==> src/rtl/adxl362_spi_reader_if.sv <==
// Host-side request/response bundle for the ADXL362 burst reader.
// The master drives a read request; the slave reports progress and received bytes.
interface adxl362_spi_reader_if;
   logic       start;
   logic [7:0] addr;
   logic [3:0] len;
   logic       busy;
   logic [7:0] rd_data;
   logic       rd_valid;
   logic       done;

   modport master (
      output start, addr, len,
      input  busy, rd_data, rd_valid, done
   );

   modport slave (
      input  start, addr, len,
      output busy, rd_data, rd_valid, done
   );
endinterface

==> src/rtl/adxl362_spi_reader.sv <==
// SPI mode-0 master issuing an ADXL362 READ (0x0B) burst: command, start address,
// then 1..15 data bytes clocked in MSB first and presented one strobe per byte.
module adxl362_spi_reader #(
   parameter int CLK_DIV = 5
) (
   input  logic                        clk,
   input  logic                        reset_n,
   adxl362_spi_reader_if.slave         host,
   output logic                        spi_cs_n,
   output logic                        spi_sclk,
   output logic                        spi_mosi,
   input  logic                        spi_miso
);

   localparam int DIV_W = $clog2(CLK_DIV);
   localparam logic [7:0] READ_CMD = 8'h0B;

   typedef enum logic [2:0] {
      IDLE,
      SETUP,
      SHIFT,
      HOLD,
      GAP
   } state_t;

   state_t           state_q,     state_d;
   logic [DIV_W-1:0] div_q,       div_d;
   logic             sclk_q,      sclk_d;
   logic             cs_n_q,      cs_n_d;
   logic             busy_q,      busy_d;
   logic [2:0]       bit_q,       bit_d;
   logic [4:0]       byte_q,      byte_d;
   logic [4:0]       last_byte_q, last_byte_d;
   logic [7:0]       addr_q,      addr_d;
   logic [7:0]       tx_q,        tx_d;
   logic [6:0]       rx_q,        rx_d;
   logic [7:0]       rd_data_q,   rd_data_d;
   logic             rd_valid_q,  rd_valid_d;
   logic             done_q,      done_d;
   logic             div_end;

   assign div_end = (div_q == DIV_W'(CLK_DIV - 1));

   // Every SPI pin and host output comes straight from a flop so reset takes effect immediately.
   always_ff @(posedge clk or negedge reset_n) begin
      if (!reset_n) begin
         state_q     <= IDLE;
         div_q       <= '0;
         sclk_q      <= 1'b0;
         cs_n_q      <= 1'b1;
         busy_q      <= 1'b0;
         bit_q       <= '0;
         byte_q      <= '0;
         last_byte_q <= '0;
         addr_q      <= '0;
         tx_q        <= '0;
         rx_q        <= '0;
         rd_data_q   <= '0;
         rd_valid_q  <= 1'b0;
         done_q      <= 1'b0;
      end else begin
         state_q     <= state_d;
         div_q       <= div_d;
         sclk_q      <= sclk_d;
         cs_n_q      <= cs_n_d;
         busy_q      <= busy_d;
         bit_q       <= bit_d;
         byte_q      <= byte_d;
         last_byte_q <= last_byte_d;
         addr_q      <= addr_d;
         tx_q        <= tx_d;
         rx_q        <= rx_d;
         rd_data_q   <= rd_data_d;
         rd_valid_q  <= rd_valid_d;
         done_q      <= done_d;
      end
   end

   always_comb begin
      state_d     = state_q;
      div_d       = div_end ? '0 : div_q + DIV_W'(1);
      sclk_d      = sclk_q;
      cs_n_d      = cs_n_q;
      busy_d      = busy_q;
      bit_d       = bit_q;
      byte_d      = byte_q;
      last_byte_d = last_byte_q;
      addr_d      = addr_q;
      tx_d        = tx_q;
      rx_d        = rx_q;
      rd_data_d   = rd_data_q;
      rd_valid_d  = 1'b0;
      done_d      = 1'b0;

      case (state_q)
         IDLE: begin
            div_d = '0;
            // The done cycle already reads busy=0, but a start there must still be dropped.
            if (host.start && !done_q) begin
               state_d     = SETUP;
               cs_n_d      = 1'b0;
               busy_d      = 1'b1;
               sclk_d      = 1'b0;
               bit_d       = '0;
               byte_d      = '0;
               addr_d      = host.addr;
               last_byte_d = (host.len == 4'd0) ? 5'd2 : {1'b0, host.len} + 5'd1;
               tx_d        = READ_CMD;
            end
         end

         SETUP: begin
            if (div_end) begin
               state_d = SHIFT;
            end
         end

         SHIFT: begin
            if (div_end) begin
               if (!sclk_q) begin
                  sclk_d = 1'b1;
                  rx_d   = {rx_q[5:0], spi_miso};
                  if (bit_q == 3'd7 && byte_q >= 5'd2) begin
                     rd_data_d  = {rx_q, spi_miso};
                     rd_valid_d = 1'b1;
                  end
               end else begin
                  sclk_d = 1'b0;
                  if (bit_q == 3'd7) begin
                     bit_d = '0;
                     if (byte_q == last_byte_q) begin
                        state_d = HOLD;
                        tx_d    = '0;
                     end else begin
                        byte_d = byte_q + 5'd1;
                        tx_d   = (byte_q == 5'd0) ? addr_q : 8'h00;
                     end
                  end else begin
                     bit_d = bit_q + 3'd1;
                     tx_d  = {tx_q[6:0], 1'b0};
                  end
               end
            end
         end

         HOLD: begin
            if (div_end) begin
               state_d = GAP;
               cs_n_d  = 1'b1;
            end
         end

         GAP: begin
            if (div_end) begin
               state_d = IDLE;
               busy_d  = 1'b0;
               done_d  = 1'b1;
            end
         end

         default: begin
            state_d = IDLE;
            cs_n_d  = 1'b1;
            sclk_d  = 1'b0;
            busy_d  = 1'b0;
            tx_d    = '0;
         end
      endcase
   end

   assign spi_cs_n      = cs_n_q;
   assign spi_sclk      = sclk_q;
   assign spi_mosi      = tx_q[7];
   assign host.busy     = busy_q;
   assign host.rd_data  = rd_data_q;
   assign host.rd_valid = rd_valid_q;
   assign host.done     = done_q;

endmodule

==> src/flat_wrapper.sv <==
// flat-port wrapper written by rule: the top's interface ports become plain ports
module adxl362_spi_reader_flat 
#(
   parameter int CLK_DIV = 5
)
  (clk, reset_n, spi_cs_n, spi_sclk, spi_mosi, spi_miso, host_start, host_addr, host_len, host_busy, host_rd_data, host_rd_valid, host_done);
  adxl362_spi_reader_if host_i ();
  input  logic clk;
  input  logic reset_n;
  output logic spi_cs_n;
  output logic spi_sclk;
  output logic spi_mosi;
  input  logic spi_miso;
  input wire logic [$bits(host_i.start)-1:0] host_start;
  input wire logic [$bits(host_i.addr)-1:0] host_addr;
  input wire logic [$bits(host_i.len)-1:0] host_len;
  output wire logic [$bits(host_i.busy)-1:0] host_busy;
  output wire logic [$bits(host_i.rd_data)-1:0] host_rd_data;
  output wire logic [$bits(host_i.rd_valid)-1:0] host_rd_valid;
  output wire logic [$bits(host_i.done)-1:0] host_done;
  assign host_i.start = host_start;
  assign host_i.addr = host_addr;
  assign host_i.len = host_len;
  assign host_busy = host_i.busy;
  assign host_rd_data = host_i.rd_data;
  assign host_rd_valid = host_i.rd_valid;
  assign host_done = host_i.done;
  adxl362_spi_reader #(.CLK_DIV(CLK_DIV)) u_core (.clk(clk), .reset_n(reset_n), .host(host_i), .spi_cs_n(spi_cs_n), .spi_sclk(spi_sclk), .spi_mosi(spi_mosi), .spi_miso(spi_miso));
endmodule
==> config.mk <==
export PLATFORM = asap7
export DESIGN_NAME = adxl362_spi_reader_flat
export DESIGN_NICKNAME = d
export VERILOG_FILES = /design/src/rtl/adxl362_spi_reader_if.sv /design/src/rtl/adxl362_spi_reader.sv /design/src/flat_wrapper.sv
export SDC_FILE = /design/constraint.sdc
export NUM_CORES = 1
export LEC_CHECK = 0
export ABC_CLOCK_PERIOD_IN_PS = 250
export BUFFER_PORTS_ARGS = -buffer_cell BUFx2_ASAP7_75t_R
export CAP_MARGIN = 0
export CORE_UTILIZATION = 59
export CORNER = BC
export CTS_CLUSTER_DIAMETER = 15
export CTS_CLUSTER_SIZE = 25
export DETAILED_ROUTE_END_ITERATION = 8
export PLACE_DENSITY = 0.78
export SLEW_MARGIN = 0
export SYNTH_ARGS = -nofsm -noshare
export SYNTH_HDL_FRONTEND = slang
export SYNTH_SLANG_ARGS = --single-unit
export TNS_END_PERCENT = 30
==> constraint.sdc <==
# times in ps, capacitances in fF
create_clock -name clk -period 250 [get_ports clk]
set_clock_uncertainty 5 [all_clocks]
set_input_delay 25 -clock clk [delete_from_list [all_inputs] [get_ports clk]]
set_output_delay 25 -clock clk [all_outputs]
set_load 0.5 [all_outputs]
# ---- Word level (Yosys, flattened, before mapping)
# Cells that the tools add are included.
dict set report totals {
  out_inout_bits 14
  word_cells 104
  regBits 55
  in_bits 16
}
dict set report classes {
  add_sub_neg 4
  order_cmp 1
  bitwise 4
  n_mux 45
  eq_ne 16
  reduce_logical 20
}
# operator count
set ops {}
lappend ops {{two-way mux 8 bit} 6}
lappend ops {{two-way mux 3 bit} 14}
lappend ops {{two-way mux 5 bit} 6}
lappend ops {{one-hot mux 8 bit (3 select lines)} 1}
lappend ops {{!= test 2 x 1 -> 1 bit (second input constant)} 8}
lappend ops {{one-hot mux 3 bit (5 select lines)} 1}
lappend ops {{two-way mux 1 bit} 12}
lappend ops {{AND reduction 3 bit} 4}
lappend ops {{AND reduction 4 bit} 3}
lappend ops {{one-hot mux 5 bit (2 select lines)} 1}
lappend ops {{equality test 3 bit (second input constant)} 3}
lappend ops {{one-hot mux 1 bit (3 select lines)} 3}
lappend ops {{OR reduction 3 bit} 3}
lappend ops {{AND reduction 8 bit} 1}
lappend ops {{adder 3 x 1 -> 3 bit (second input constant)} 2}
lappend ops {{equality test 3 x 2 -> 1 bit (second input constant)} 2}
lappend ops {{one-hot mux 3 bit (2 select lines)} 1}
lappend ops {{AND reduction 6 bit} 1}
lappend ops {{adder 4 x 1 -> 5 bit (second input constant)} 1}
lappend ops {{adder 5 x 1 -> 5 bit (second input constant)} 1}
lappend ops {{equality test 5 bit} 1}
lappend ops {{>= comparator 5 x 2 -> 1 bit (second input constant)} 1}
lappend ops {{zero test 5 bit} 1}
lappend ops {{zero test 4 bit} 1}
lappend ops {{8 further kinds} 12}

# ---- Logic depth before layout (Yosys ltp)
# Gate-level depths: netlist of the first run.
dict set report logic_depth {
  word_depth 7
  ltp_mapped 8
  mapped_depth_nobuf 5
}

# ---- Worst setup path after synthesis of the first run
# No wires, ideal clock.
dict set report synth_path {
  kind {reg2reg}
  from {register u_core.state_q[0]}
  to {register u_core.byte_q[4]}
  stages_incl_launch_ff 7
  t_required_ps 229.8
  n_path_buf 1
  setup_slack_ps 36.9
  period_less_slack_ps 213.1
  arrival_time_ps 192.9
  setup_ps 15.2
  path_cell_list {DFFASRHQNx1 > BUFx6f > AND2x4 > OA211x2 > OR5x1 > OR5x1 > OAI21x1}
}
dict set report synth_via {
  elab_chain_cells 3
  word_cells_on_any_way 10
  cone_classes {eq/ne: 6; mux: 1; reduce/logical: 3}
}
# element line_no
set synth_lines {}
lappend synth_lines {{start: declaration} adxl362_spi_reader.sv:26} ;# state_t state_q, state_d;
lappend synth_lines {{start signal: assignment} adxl362_spi_reader.sv:62} ;# state_q <= state_d;
lappend synth_lines {{equality test 3 x 2 -> 1 bit / zero test 3 bit (equally long branches)} adxl362_spi_reader.sv:95} ;# case (state_q)
lappend synth_lines {{!= test 2 bit (no line), or another cell as far along} --}
lappend synth_lines {{AND reduction 6 bit (no line)} --}
lappend synth_lines {{end signal: assignment} adxl362_spi_reader.sv:68} ;# byte_q <= byte_d;
lappend synth_lines {{end: declaration} adxl362_spi_reader.sv:32} ;# logic [4:0] byte_q, byte_d;
# Parallel ways exist; a longest one is shown, timed or not.
# A chain may end at the register's enable or synchronous reset.

# ---- Worst setup path in the final report of the first run
dict set report layout_path {
  from {register u_core.state_q[1]}
  to {register u_core.byte_q[3]}
}
# The elaborated chain is that of the path after synthesis.

==> results of run 1 <==
sequential cells by signal, summed over array words and instances (netlist names), 3 cells and up:
register / cells
u_core.tx_q: 8
u_core.host.rd_data: 8
u_core.div_q: 3
u_core.rx_q: 7
u_core.byte_q: 5
u_core.last_byte_q: 5
u_core.addr_q: 8
u_core.bit_q: 3
u_core.state_q: 3
report_power, final:
part	switching, W	internal (W)
combinational	0.000394	0.000420
sequential	0.000138	0.000485
clock	0.000106	0.0000755
tightest hold or removal path, cell delays in order:
cell,delay [ps]
BUFx2,13
NOR2x1,7
OA21x2,15
AOI21x1,6
path summary, 6_finish.rpt:
path	cells after the start	to	startpoint
min reg2reg	1	u_core.tx_q[0]	u_core.tx_q[0]
min in group asynchronous	4	u_core.spi_cs_n	reset_n
min	4	u_core.last_byte_q[2]	host_len[2]
max	6	u_core.byte_q[3]	u_core.state_q[1]
max in group asynchronous	5	u_core.tx_q[6]	reset_n
max reg2reg	6	u_core.byte_q[3]	u_core.state_q[1]
per-layer routing:
metal	global-route usage, %	wire length [µm]
M2	18.7	267
M3	18.3	383
M4	2.06	67
M5	1.45	12
M6	0	0
M7	0	0
logic make-up (layout without fill, tap and decap cells):
logic type | after synthesis | count (layout) | synth area share, %
simple gates | 99 | 99 | 22.5
other cells | 1 | 55 | 0.102
compound gates | 75 | 75 | 20.0
xor+xnor | 9 | 9 | 3.38
flops | 55 | 55 | 48.9
buf+inv | 37 | 99 | 5.19
synthesized netlist by cell type, drive strengths merged (5+ instances only):
library cell,instances
OA21,23
OA211,5
DFFASRHQN,55
XOR2,8
OR3,20
AND2,15
INV,25
AOI21,10
NAND2,18
OR5,6
OAI21,8
AOI22,9
AO21,17
AND3,12
NOR2,14
BUF,12
per-stage QoR:
stage               setup WS [ps]  cell area, µm²
finish                       19.2            51.6
global route                 16.2            51.6
CTS                          21.0            51.6
detailed placement           28.1            49.0
global placement             29.9            49.0
floorplan                    36.9            45.0
area by class of cell:
cell class,instances,area [µm²]
tap,62,1.81
clock buffer,7,0.773
multi-input combinational,183,19.6
inverter,25,1.11
clock inverter,1,0.0729
fill,375,19.3
sequential,55,20.8
tie,55,2.41
timing repair buffer,66,5.06
repair_timing:
| action | 4_1_cts | 5_1_grt |
|---|---|---|
| hold buffers | 23 | 1 |
| endpoints found under the setup margin | 0 | 0 |
| endpoints found under the hold margin | 34 | 1 |
==> results.sh, run 1 <==
export IMPL_status="complete, no violations"
export IMPL_clock_sinks=55
export IMPL_async_flop_share_pct=100
export IMPL_cts_made_buffers=5
export IMPL_grt_pass1_wl_um=1230
export IMPL_drtIter0Drc=55
export IMPL_die_height_um=10.5
export IMPL_drive_above_1_share_pct=34.9
export IMPL_slowest_delay_ps=75
export IMPL_critPathArrivalTime_ps=255
export IMPL_tns_ps=0
export IMPL_fmax_ghz=4.33
export IMPL_gp_congestion=0.560
export IMPL_synth_seq_cells=55
export IMPL_postRouteAntennaNets=0
export IMPL_worstMarginPinSlew_ps=97.7
export IMPL_cp_end_kind="flop"
export IMPL_fin_nets=407
export IMPL_relSlewSlack_pct=69.5
export IMPL_fin_crit_sh_pct=92.3
export IMPL_grt_overflow_total=0
export IMPL_fin_cells=454
export IMPL_syn_area_um2=42.7
export IMPL_layout_commonest_cell="BUFx2"
export IMPL_finalCriticalPeriod_ps=231
export IMPL_syn2layout_area_growth_pct=21.0
export IMPL_portBuffers=29
export IMPL_whs_ps=2.57
export IMPL_diodes=0
export IMPL_drt_pass1_iterations=3
export IMPL_dpl_cell_count=422
export IMPL_cts_setup_buffers=0
export IMPL_wl_per_cell_um=1.61
export IMPL_crit_chain="INVx2, OA211x2, OR5x1, BUFx3, OAI21x1, AND3x1"
export IMPL_mostFrequentLayoutCells="BUFx2 (58), DFFASRHQNx1 (55), TIEHIx1 (55), INVx1 (24), OA21x2 (23)"
export IMPL_coreArea_um2=71.0
export IMPL_path_class="flop to flop"
export IMPL_rsz0062_at_grt="false"
export IMPL_synth_flop_cell="DFFASRHQNx1"
export IMPL_postCtsResizedCells=0
export IMPL_cp_max_fo=10
export IMPL_vias=2971
export IMPL_min_path_type="primary input to flop"
export IMPL_synth_cell_types=33
export IMPL_ir_worst_vdd_mv=8.28
export IMPL_drc=0
export IMPL_track_usage_pct=8.35
export IMPL_io_pins=30
export IMPL_grt_max_degree=32
export IMPL_synth_seq_area_share_pct=48.9
export IMPL_yosys_top_cells_area="DFFASRHQNx1 (49%), OA21x2 (5.5%), OR3x1 (4.1%)"
export IMPL_die_width_um=10.5
export IMPL_start_util_pct=60.1
export IMPL_rows=31
export IMPL_wirelength_um=731
export IMPL_cp_top_family="flip-flops"
export IMPL_setup_viol=0
export IMPL_grt_pass1_vias=2790
export IMPL_report_final_slew_viol_count=0
export IMPL_max_cap_violations=0
export IMPL_hpwl_um=533
export IMPL_power_w=0.00162
export IMPL_leakage_nw=25.3
export IMPL_crit_buf_inv=2
export IMPL_avgSynthCellArea_um2=0.155
export IMPL_root_buffer="BUFx2"
export IMPL_critPathSlowestCell="DFFASRHQNx1"
export IMPL_synth_top_area_share_pct=48.9
export IMPL_die_area_um2=110
export IMPL_cts_tree="done"
export IMPL_power_density_nw_per_um2=31300
export IMPL_required_ps=274
export IMPL_vias_per_cell=6.54
export IMPL_path_clk_slew_ps=36
export IMPL_synth_top_cell_by_area="DFFASRHQNx1"
export IMPL_htree_levels=2
export IMPL_finalHoldViolCount=0
export IMPL_startpoint_type="flop"
export IMPL_clockBufferDepth=2
export IMPL_rrSetupSlack_ps=19
export IMPL_finish_utilization_pct=72.8
export IMPL_synthCells=276
export IMPL_insertion_delay_ps=43
export IMPL_yosys_warnings=1
Note: power is estimated with default switching activity, not from simulation.
==> run 2: changes to the inputs <==
- PLACE_DENSITY: 0.78 -> 0.81
==> run 2 against run 1 <==
  * The run now ends with negative hold slack unresolved
  * Combinational power is 1% lower
  * Register-to-register slack barely moved
  * Core utilization down 0.86 points
  * Clock power is 6% lower
  * Critical endpoint is now u_core.tx_q[1]
  * Routed wire length up 2.1%
  * Global-route usage is 0.42 points higher
  * Sequential cell count unchanged
  * Power is 1.5% lower
  * Die area stayed put
  * Largest cell class unchanged
==> results.sh, run 2 (synthesis gave the netlist of run 1 again) <==
export IMPL_status="finished with violations"
export IMPL_violations="negative hold slack"
export IMPL_finalCriticalPeriod_ps=231
export IMPL_fill_cells=366
export IMPL_die_area_um2=110
export IMPL_drc=0
export IMPL_vias=2944
export IMPL_htree_levels=2
export IMPL_cp_end_kind="flop"
export IMPL_path_class="flop to flop"
export IMPL_syn2layout_area_growth_pct=19.6
export IMPL_grt_max_degree=34
export IMPL_diodes=0
export IMPL_drt_pass1_iterations=2
export IMPL_cts_setup_buffers=0
export IMPL_drive_above_1_share_pct=33.8
export IMPL_cp_max_fo=9
export IMPL_critPathArrivalTime_ps=264
export IMPL_root_buffer="BUFx2"
export IMPL_layout_setup_ws_ps=19.4
export IMPL_slowest_delay_ps=69
export IMPL_wirelength_um=746
export IMPL_drtIter0Drc=67
export IMPL_setup_viol=0
export IMPL_critPathSlowestCell="DFFASRHQNx1"
export IMPL_clock_sinks=55
export IMPL_grt_pass1_vias=2824
export IMPL_relSlewSlack_pct=63.4
export IMPL_fin_crit_sh_pct=92.2
export IMPL_required_ps=283
export IMPL_crit_chain="NAND2x1, AO211x2, AND5x1, OA211x2, AOI22x1"
export IMPL_worstMarginPinSlew_ps=117
export IMPL_grt_pass1_wl_um=1260
export IMPL_final_area_um2=51.0
export IMPL_grt_overflow_total=0
export IMPL_io_pins=30
export IMPL_tns_ps=0
export IMPL_postCtsResizedCells=0
export IMPL_start_util_pct=60.1
export IMPL_finalHoldViolCount=5
export IMPL_vias_per_cell=6.59
export IMPL_power_density_nw_per_um2=31200
export IMPL_fmax_ghz=4.34
export IMPL_insertion_delay_ps=43
export IMPL_wl_per_cell_um=1.67
export IMPL_rows=31
export IMPL_mostFrequentLayoutCells="BUFx2 (55), DFFASRHQNx1 (55), TIEHIx1 (55), INVx1 (24), OA21x2 (23)"
export IMPL_clockBufferDepth=2
export IMPL_worst_r2r_cell_count=5
export IMPL_cts_made_buffers=5
export IMPL_place_area_um2=48.7
export IMPL_crit_buf_inv=0
export IMPL_min_path_type="primary input to async pin"
export IMPL_rsz0062_at_grt="false"
export IMPL_coreArea_um2=71.0
export IMPL_portBuffers=29
export IMPL_power_w=0.00159
export IMPL_report_final_slew_viol_count=0
export IMPL_leakage_nw=24.7
export IMPL_cp_top_family="simple AND/OR/NAND/NOR gates"
export IMPL_postRouteAntennaNets=0
export IMPL_whs_ps=-1.91
export IMPL_track_usage_pct=8.77
export IMPL_die_width_um=10.5
export IMPL_startpoint_type="flop"
export IMPL_finish_utilization_pct=71.9
export IMPL_hpwl_um=539
export IMPL_max_cap_violations=0
export IMPL_ir_worst_vdd_mv=9.22
export IMPL_die_height_um=10.5
export IMPL_worst_path_stages=5
export IMPL_cts_tree="done"
export IMPL_path_clk_slew_ps=36
export IMPL_fin_nets=400
export IMPL_dp_slack_ps=27.3
export IMPL_gp_congestion=0.533
==> run 2: layout make-up <==
class,count,area (µm²),share of cell area [%]
inverter,25,1.11,2.17
timing repair buffer,59,4.49,8.80
tie,55,2.41,4.71
clock buffer,7,0.714,1.40
sequential,55,20.8,40.9
clock inverter,1,0.0875,0.171
multi-input combinational,183,19.6,38.3
tap,62,1.81,3.54
==> run 2: power by group <==
| part | switching, W | internal, W | total, W |
|---|---|---|---|
| clock network | 0.000104 | 0.0000665 | 0.000171 |
| logic | 0.000396 | 0.000407 | 0.000802 |
| registers | 0.000136 | 0.000485 | 0.000621 |
==> run 2: through the flow <==
stage               instances  hold slack (ps)
finish                    447            -1.91
global route              447            0.350
CTS                       446            0.917
detailed placement        418             32.9
global placement          418             32.4
floorplan                 330            -5.79
==> run 2: final timing paths <==
check / start / endpoint / slack, ps
setup / recovery: u_core.state_q[2] / u_core.tx_q[1] / 19
hold / removal: reset_n / u_core.rx_q[4] / -2
setup reg to reg: u_core.state_q[2] / u_core.tx_q[1] / 19
hold reg to reg: u_core.tx_q[0] / u_core.tx_q[0] / 33
max in group asynchronous: reset_n / u_core.addr_q[1] / 181
min in group clk: host_len[0] / u_core.last_byte_q[0] / 3
==> run 2: what timing repair did <==
action                                  CTS  global route
endpoints found under the hold margin    42             1
hold buffers                             20             1
endpoints found under the setup margin    0             0
==> run 2: layer usage <==
metal	vias to the layer above	GRT usage, %	routed length (µm)
M6	0	0	0
M3	181	18.5	387
M1	1107	-	-
M5	0	1.80	15
M7	-	0	0
M4	17	2.28	75
M2	1639	20.1	268
==> run 3: changes to the inputs <==
- ABC_CLOCK_PERIOD_IN_PS: 250 -> 275
- CORE_UTILIZATION: 59 -> 60
- PLACE_DENSITY: 0.81 -> 0.82
- clock period: 250 -> 275 ps (I/O delays scaled with it)
==> run 3 against run 2 <==
  * The run now ends clean
  * Core utilization increased by 2.4 points
  * Power decreased by 10%
  * Sequential power decreased by 8.7%
  * Cell area decreased by 1.3%
  * Combinational power decreased by 11%
  * Setup slack improved by 5.6 ps
  * Hold slack improved by 5.7 ps
  * First-iteration DRC count decreased by 22%
  * Fmax decreased by 7.7%
  * Register-to-register slack improved by 6 ps
  * Via count decreased by 2.8%
  * Non-clock buffer count decreased by 6
  * Largest cell class unchanged
  * Largest power group unchanged
  * Highest routed layer unchanged
==> results.sh, run 3 (synthesis gave the netlist of run 1 again) <==
export IMPL_status="complete, no violations"
export IMPL_fmax_ghz=4.00
export IMPL_finalHoldViolCount=0
export IMPL_fin_crit_sh_pct=90.9
export IMPL_setup_viol=0
export IMPL_pwr_share_clk_pct=10.6
export IMPL_gp_congestion=0.534
export IMPL_cts_made_buffers=5
export IMPL_cts_setup_buffers=0
export IMPL_report_final_slew_viol_count=0
export IMPL_vias_per_cell=6.52
export IMPL_syn2layout_area_growth_pct=18.0
export IMPL_rows=30
export IMPL_tns_ps=0
export IMPL_finish_utilization_pct=74.3
export IMPL_rsz0062_at_grt="false"
export IMPL_track_usage_pct=8.26
export IMPL_ir_worst_vdd_mv=7.20
export IMPL_start_util_pct=62.9
export IMPL_leakage_nw=24.0
export IMPL_drive_above_1_share_pct=32.7
export IMPL_grt_pass1_vias=2604
export IMPL_min_path_type="primary input to async pin"
export IMPL_required_ps=299
export IMPL_die_height_um=10.4
export IMPL_postCtsResizedCells=0
export IMPL_critPathArrivalTime_ps=274
export IMPL_multi_input_area_um2=19.6
export IMPL_die_width_um=10.4
export IMPL_comb_power_share_pct=49.7
export IMPL_reg2reg_to="u_core.byte_q[4]"
export IMPL_drc=0
export IMPL_diodes=0
export IMPL_wl_per_cell_um=1.62
export IMPL_postRouteAntennaNets=0
export IMPL_cts_tree="done"
export IMPL_clockBufferDepth=2
export IMPL_grt_pass1_wl_um=1200
export IMPL_p_seq_share_pct=39.7
export IMPL_path_class="flop to flop"
export IMPL_timing_rr_start="u_core.state_q[0]"
export IMPL_fill_cells=353
export IMPL_max_cap_violations=0
export IMPL_rrSetupSlack_ps=25
export IMPL_grt_overflow_total=0
export IMPL_worstMarginPinSlew_ps=119
export IMPL_hpwl_um=503
export IMPL_coreArea_um2=67.8
export IMPL_whs_ps=3.79
export IMPL_grt_max_degree=37
export IMPL_regArea_um2=20.8
export IMPL_mostFrequentLayoutCells="BUFx2 (55), DFFASRHQNx1 (55), TIEHIx1 (55), INVx1 (24), OA21x2 (23)"
export IMPL_cp_max_fo=11
export IMPL_io_pins=30
export IMPL_p_int_w=0.000858
export IMPL_clock_sinks=55
export IMPL_drt_pass1_iterations=4
export IMPL_relSlewSlack_pct=62.9
export IMPL_startpoint_type="flop"
export IMPL_htree_levels=2
export IMPL_path_clk_slew_ps=36
export IMPL_wirelength_um=711
export IMPL_power_density_nw_per_um2=28400
export IMPL_switching_share_pct=40.0
export IMPL_fin_nets=394
export IMPL_worst_r2r_cell_count=5
export IMPL_cp_end_kind="flop"
export IMPL_finalCriticalPeriod_ps=250
export IMPL_portBuffers=29
export IMPL_root_buffer="BUFx2"
export IMPL_drtIter0Drc=52
export IMPL_die_area_um2=109
export IMPL_insertion_delay_ps=44
export IMPL_p_switching_w=0.000572
export IMPL_vias=2862
-- run 3: worst max-delay path, stage by stage, from the launching register on --
cell         delay, ps
DFFASRHQNx1         77
NAND2x1             37
AO21x1              23
OR5x1               47
OR5x1               39
OAI21x1              7
-- run 3: stage by stage --
step           cells  setup slack, ps  area (µm²)  power [W]
2_1_floorplan    330             61.9        45.0    0.00120
3_3_place_gp     411             39.9        48.1    0.00126
3_5_place_dp     411             35.7        48.1    0.00127
4_1_cts          437             28.4        50.2    0.00143
5_1_grt          439             22.5        50.4    0.00148
6_report         439             25.0        50.4    0.00143
-- run 3: per-layer routing --
layer | vias to the layer above | GRT usage, % | part of all wire [%] | wire length (µm)
M6 | 0 | 0 | 0 | 0
M3 | 147 | 16.8 | 51 | 360
M2 | 1600 | 19.3 | 39 | 278
M4 | 20 | 2.33 | 7.9 | 56
M1 | 1095 | - | - | -
M5 | 0 | 1.88 | 2.1 | 15
M7 | - | 0 | 0 | 0
-- run 3: layout make-up --
type | instances | area share, %
clock buffer | 7 | 1.33
inverter | 25 | 2.20
sequential | 55 | 41.4
tap | 60 | 3.47
timing repair buffer | 53 | 7.79
tie | 55 | 4.78
multi-input combinational | 183 | 38.9
clock inverter | 1 | 0.174
-- run 3: how the worst max path moves through the flow --
| stage | slack, ps | start | endpoint | depth (start not counted) |
|---|---|---|---|---|
| 2_1_floorplan | 62 | u_core.state_q[0] | u_core.byte_q[4] | 6 |
| 3_3_place_gp | 40 | u_core.state_q[0] | u_core.byte_q[4] | 5 |
| 3_5_place_dp | 36 | u_core.state_q[0] | u_core.byte_q[4] | 5 |
| 4_1_cts | 28 | u_core.state_q[0] | u_core.byte_q[4] | 5 |
| 5_1_grt | 22 | u_core.state_q[0] | u_core.byte_q[4] | 5 |
| 6_report | 25 | u_core.state_q[0] | u_core.byte_q[4] | 5 |
-- run 3: power by group through the flow --
| stage | logic [W] | clock network (W) | registers (W) |
|---|---|---|---|
| 2_1_floorplan | 0.000659 | 0 | 0.000544 |
| 3_3_place_gp | 0.000690 | 0 | 0.000574 |
| 4_1_cts | 0.000707 | 0.000154 | 0.000567 |
| 3_5_place_dp | 0.000698 | 0 | 0.000576 |
| 6_report | 0.000711 | 0.000152 | 0.000567 |
| 5_1_grt | 0.000738 | 0.000162 | 0.000576 |
-- run 3: repair_timing --
item,4_1_cts,5_1_grt
endpoints found under the setup margin,0,0
hold buffers,18,2
hold endpoints to repair,44,2
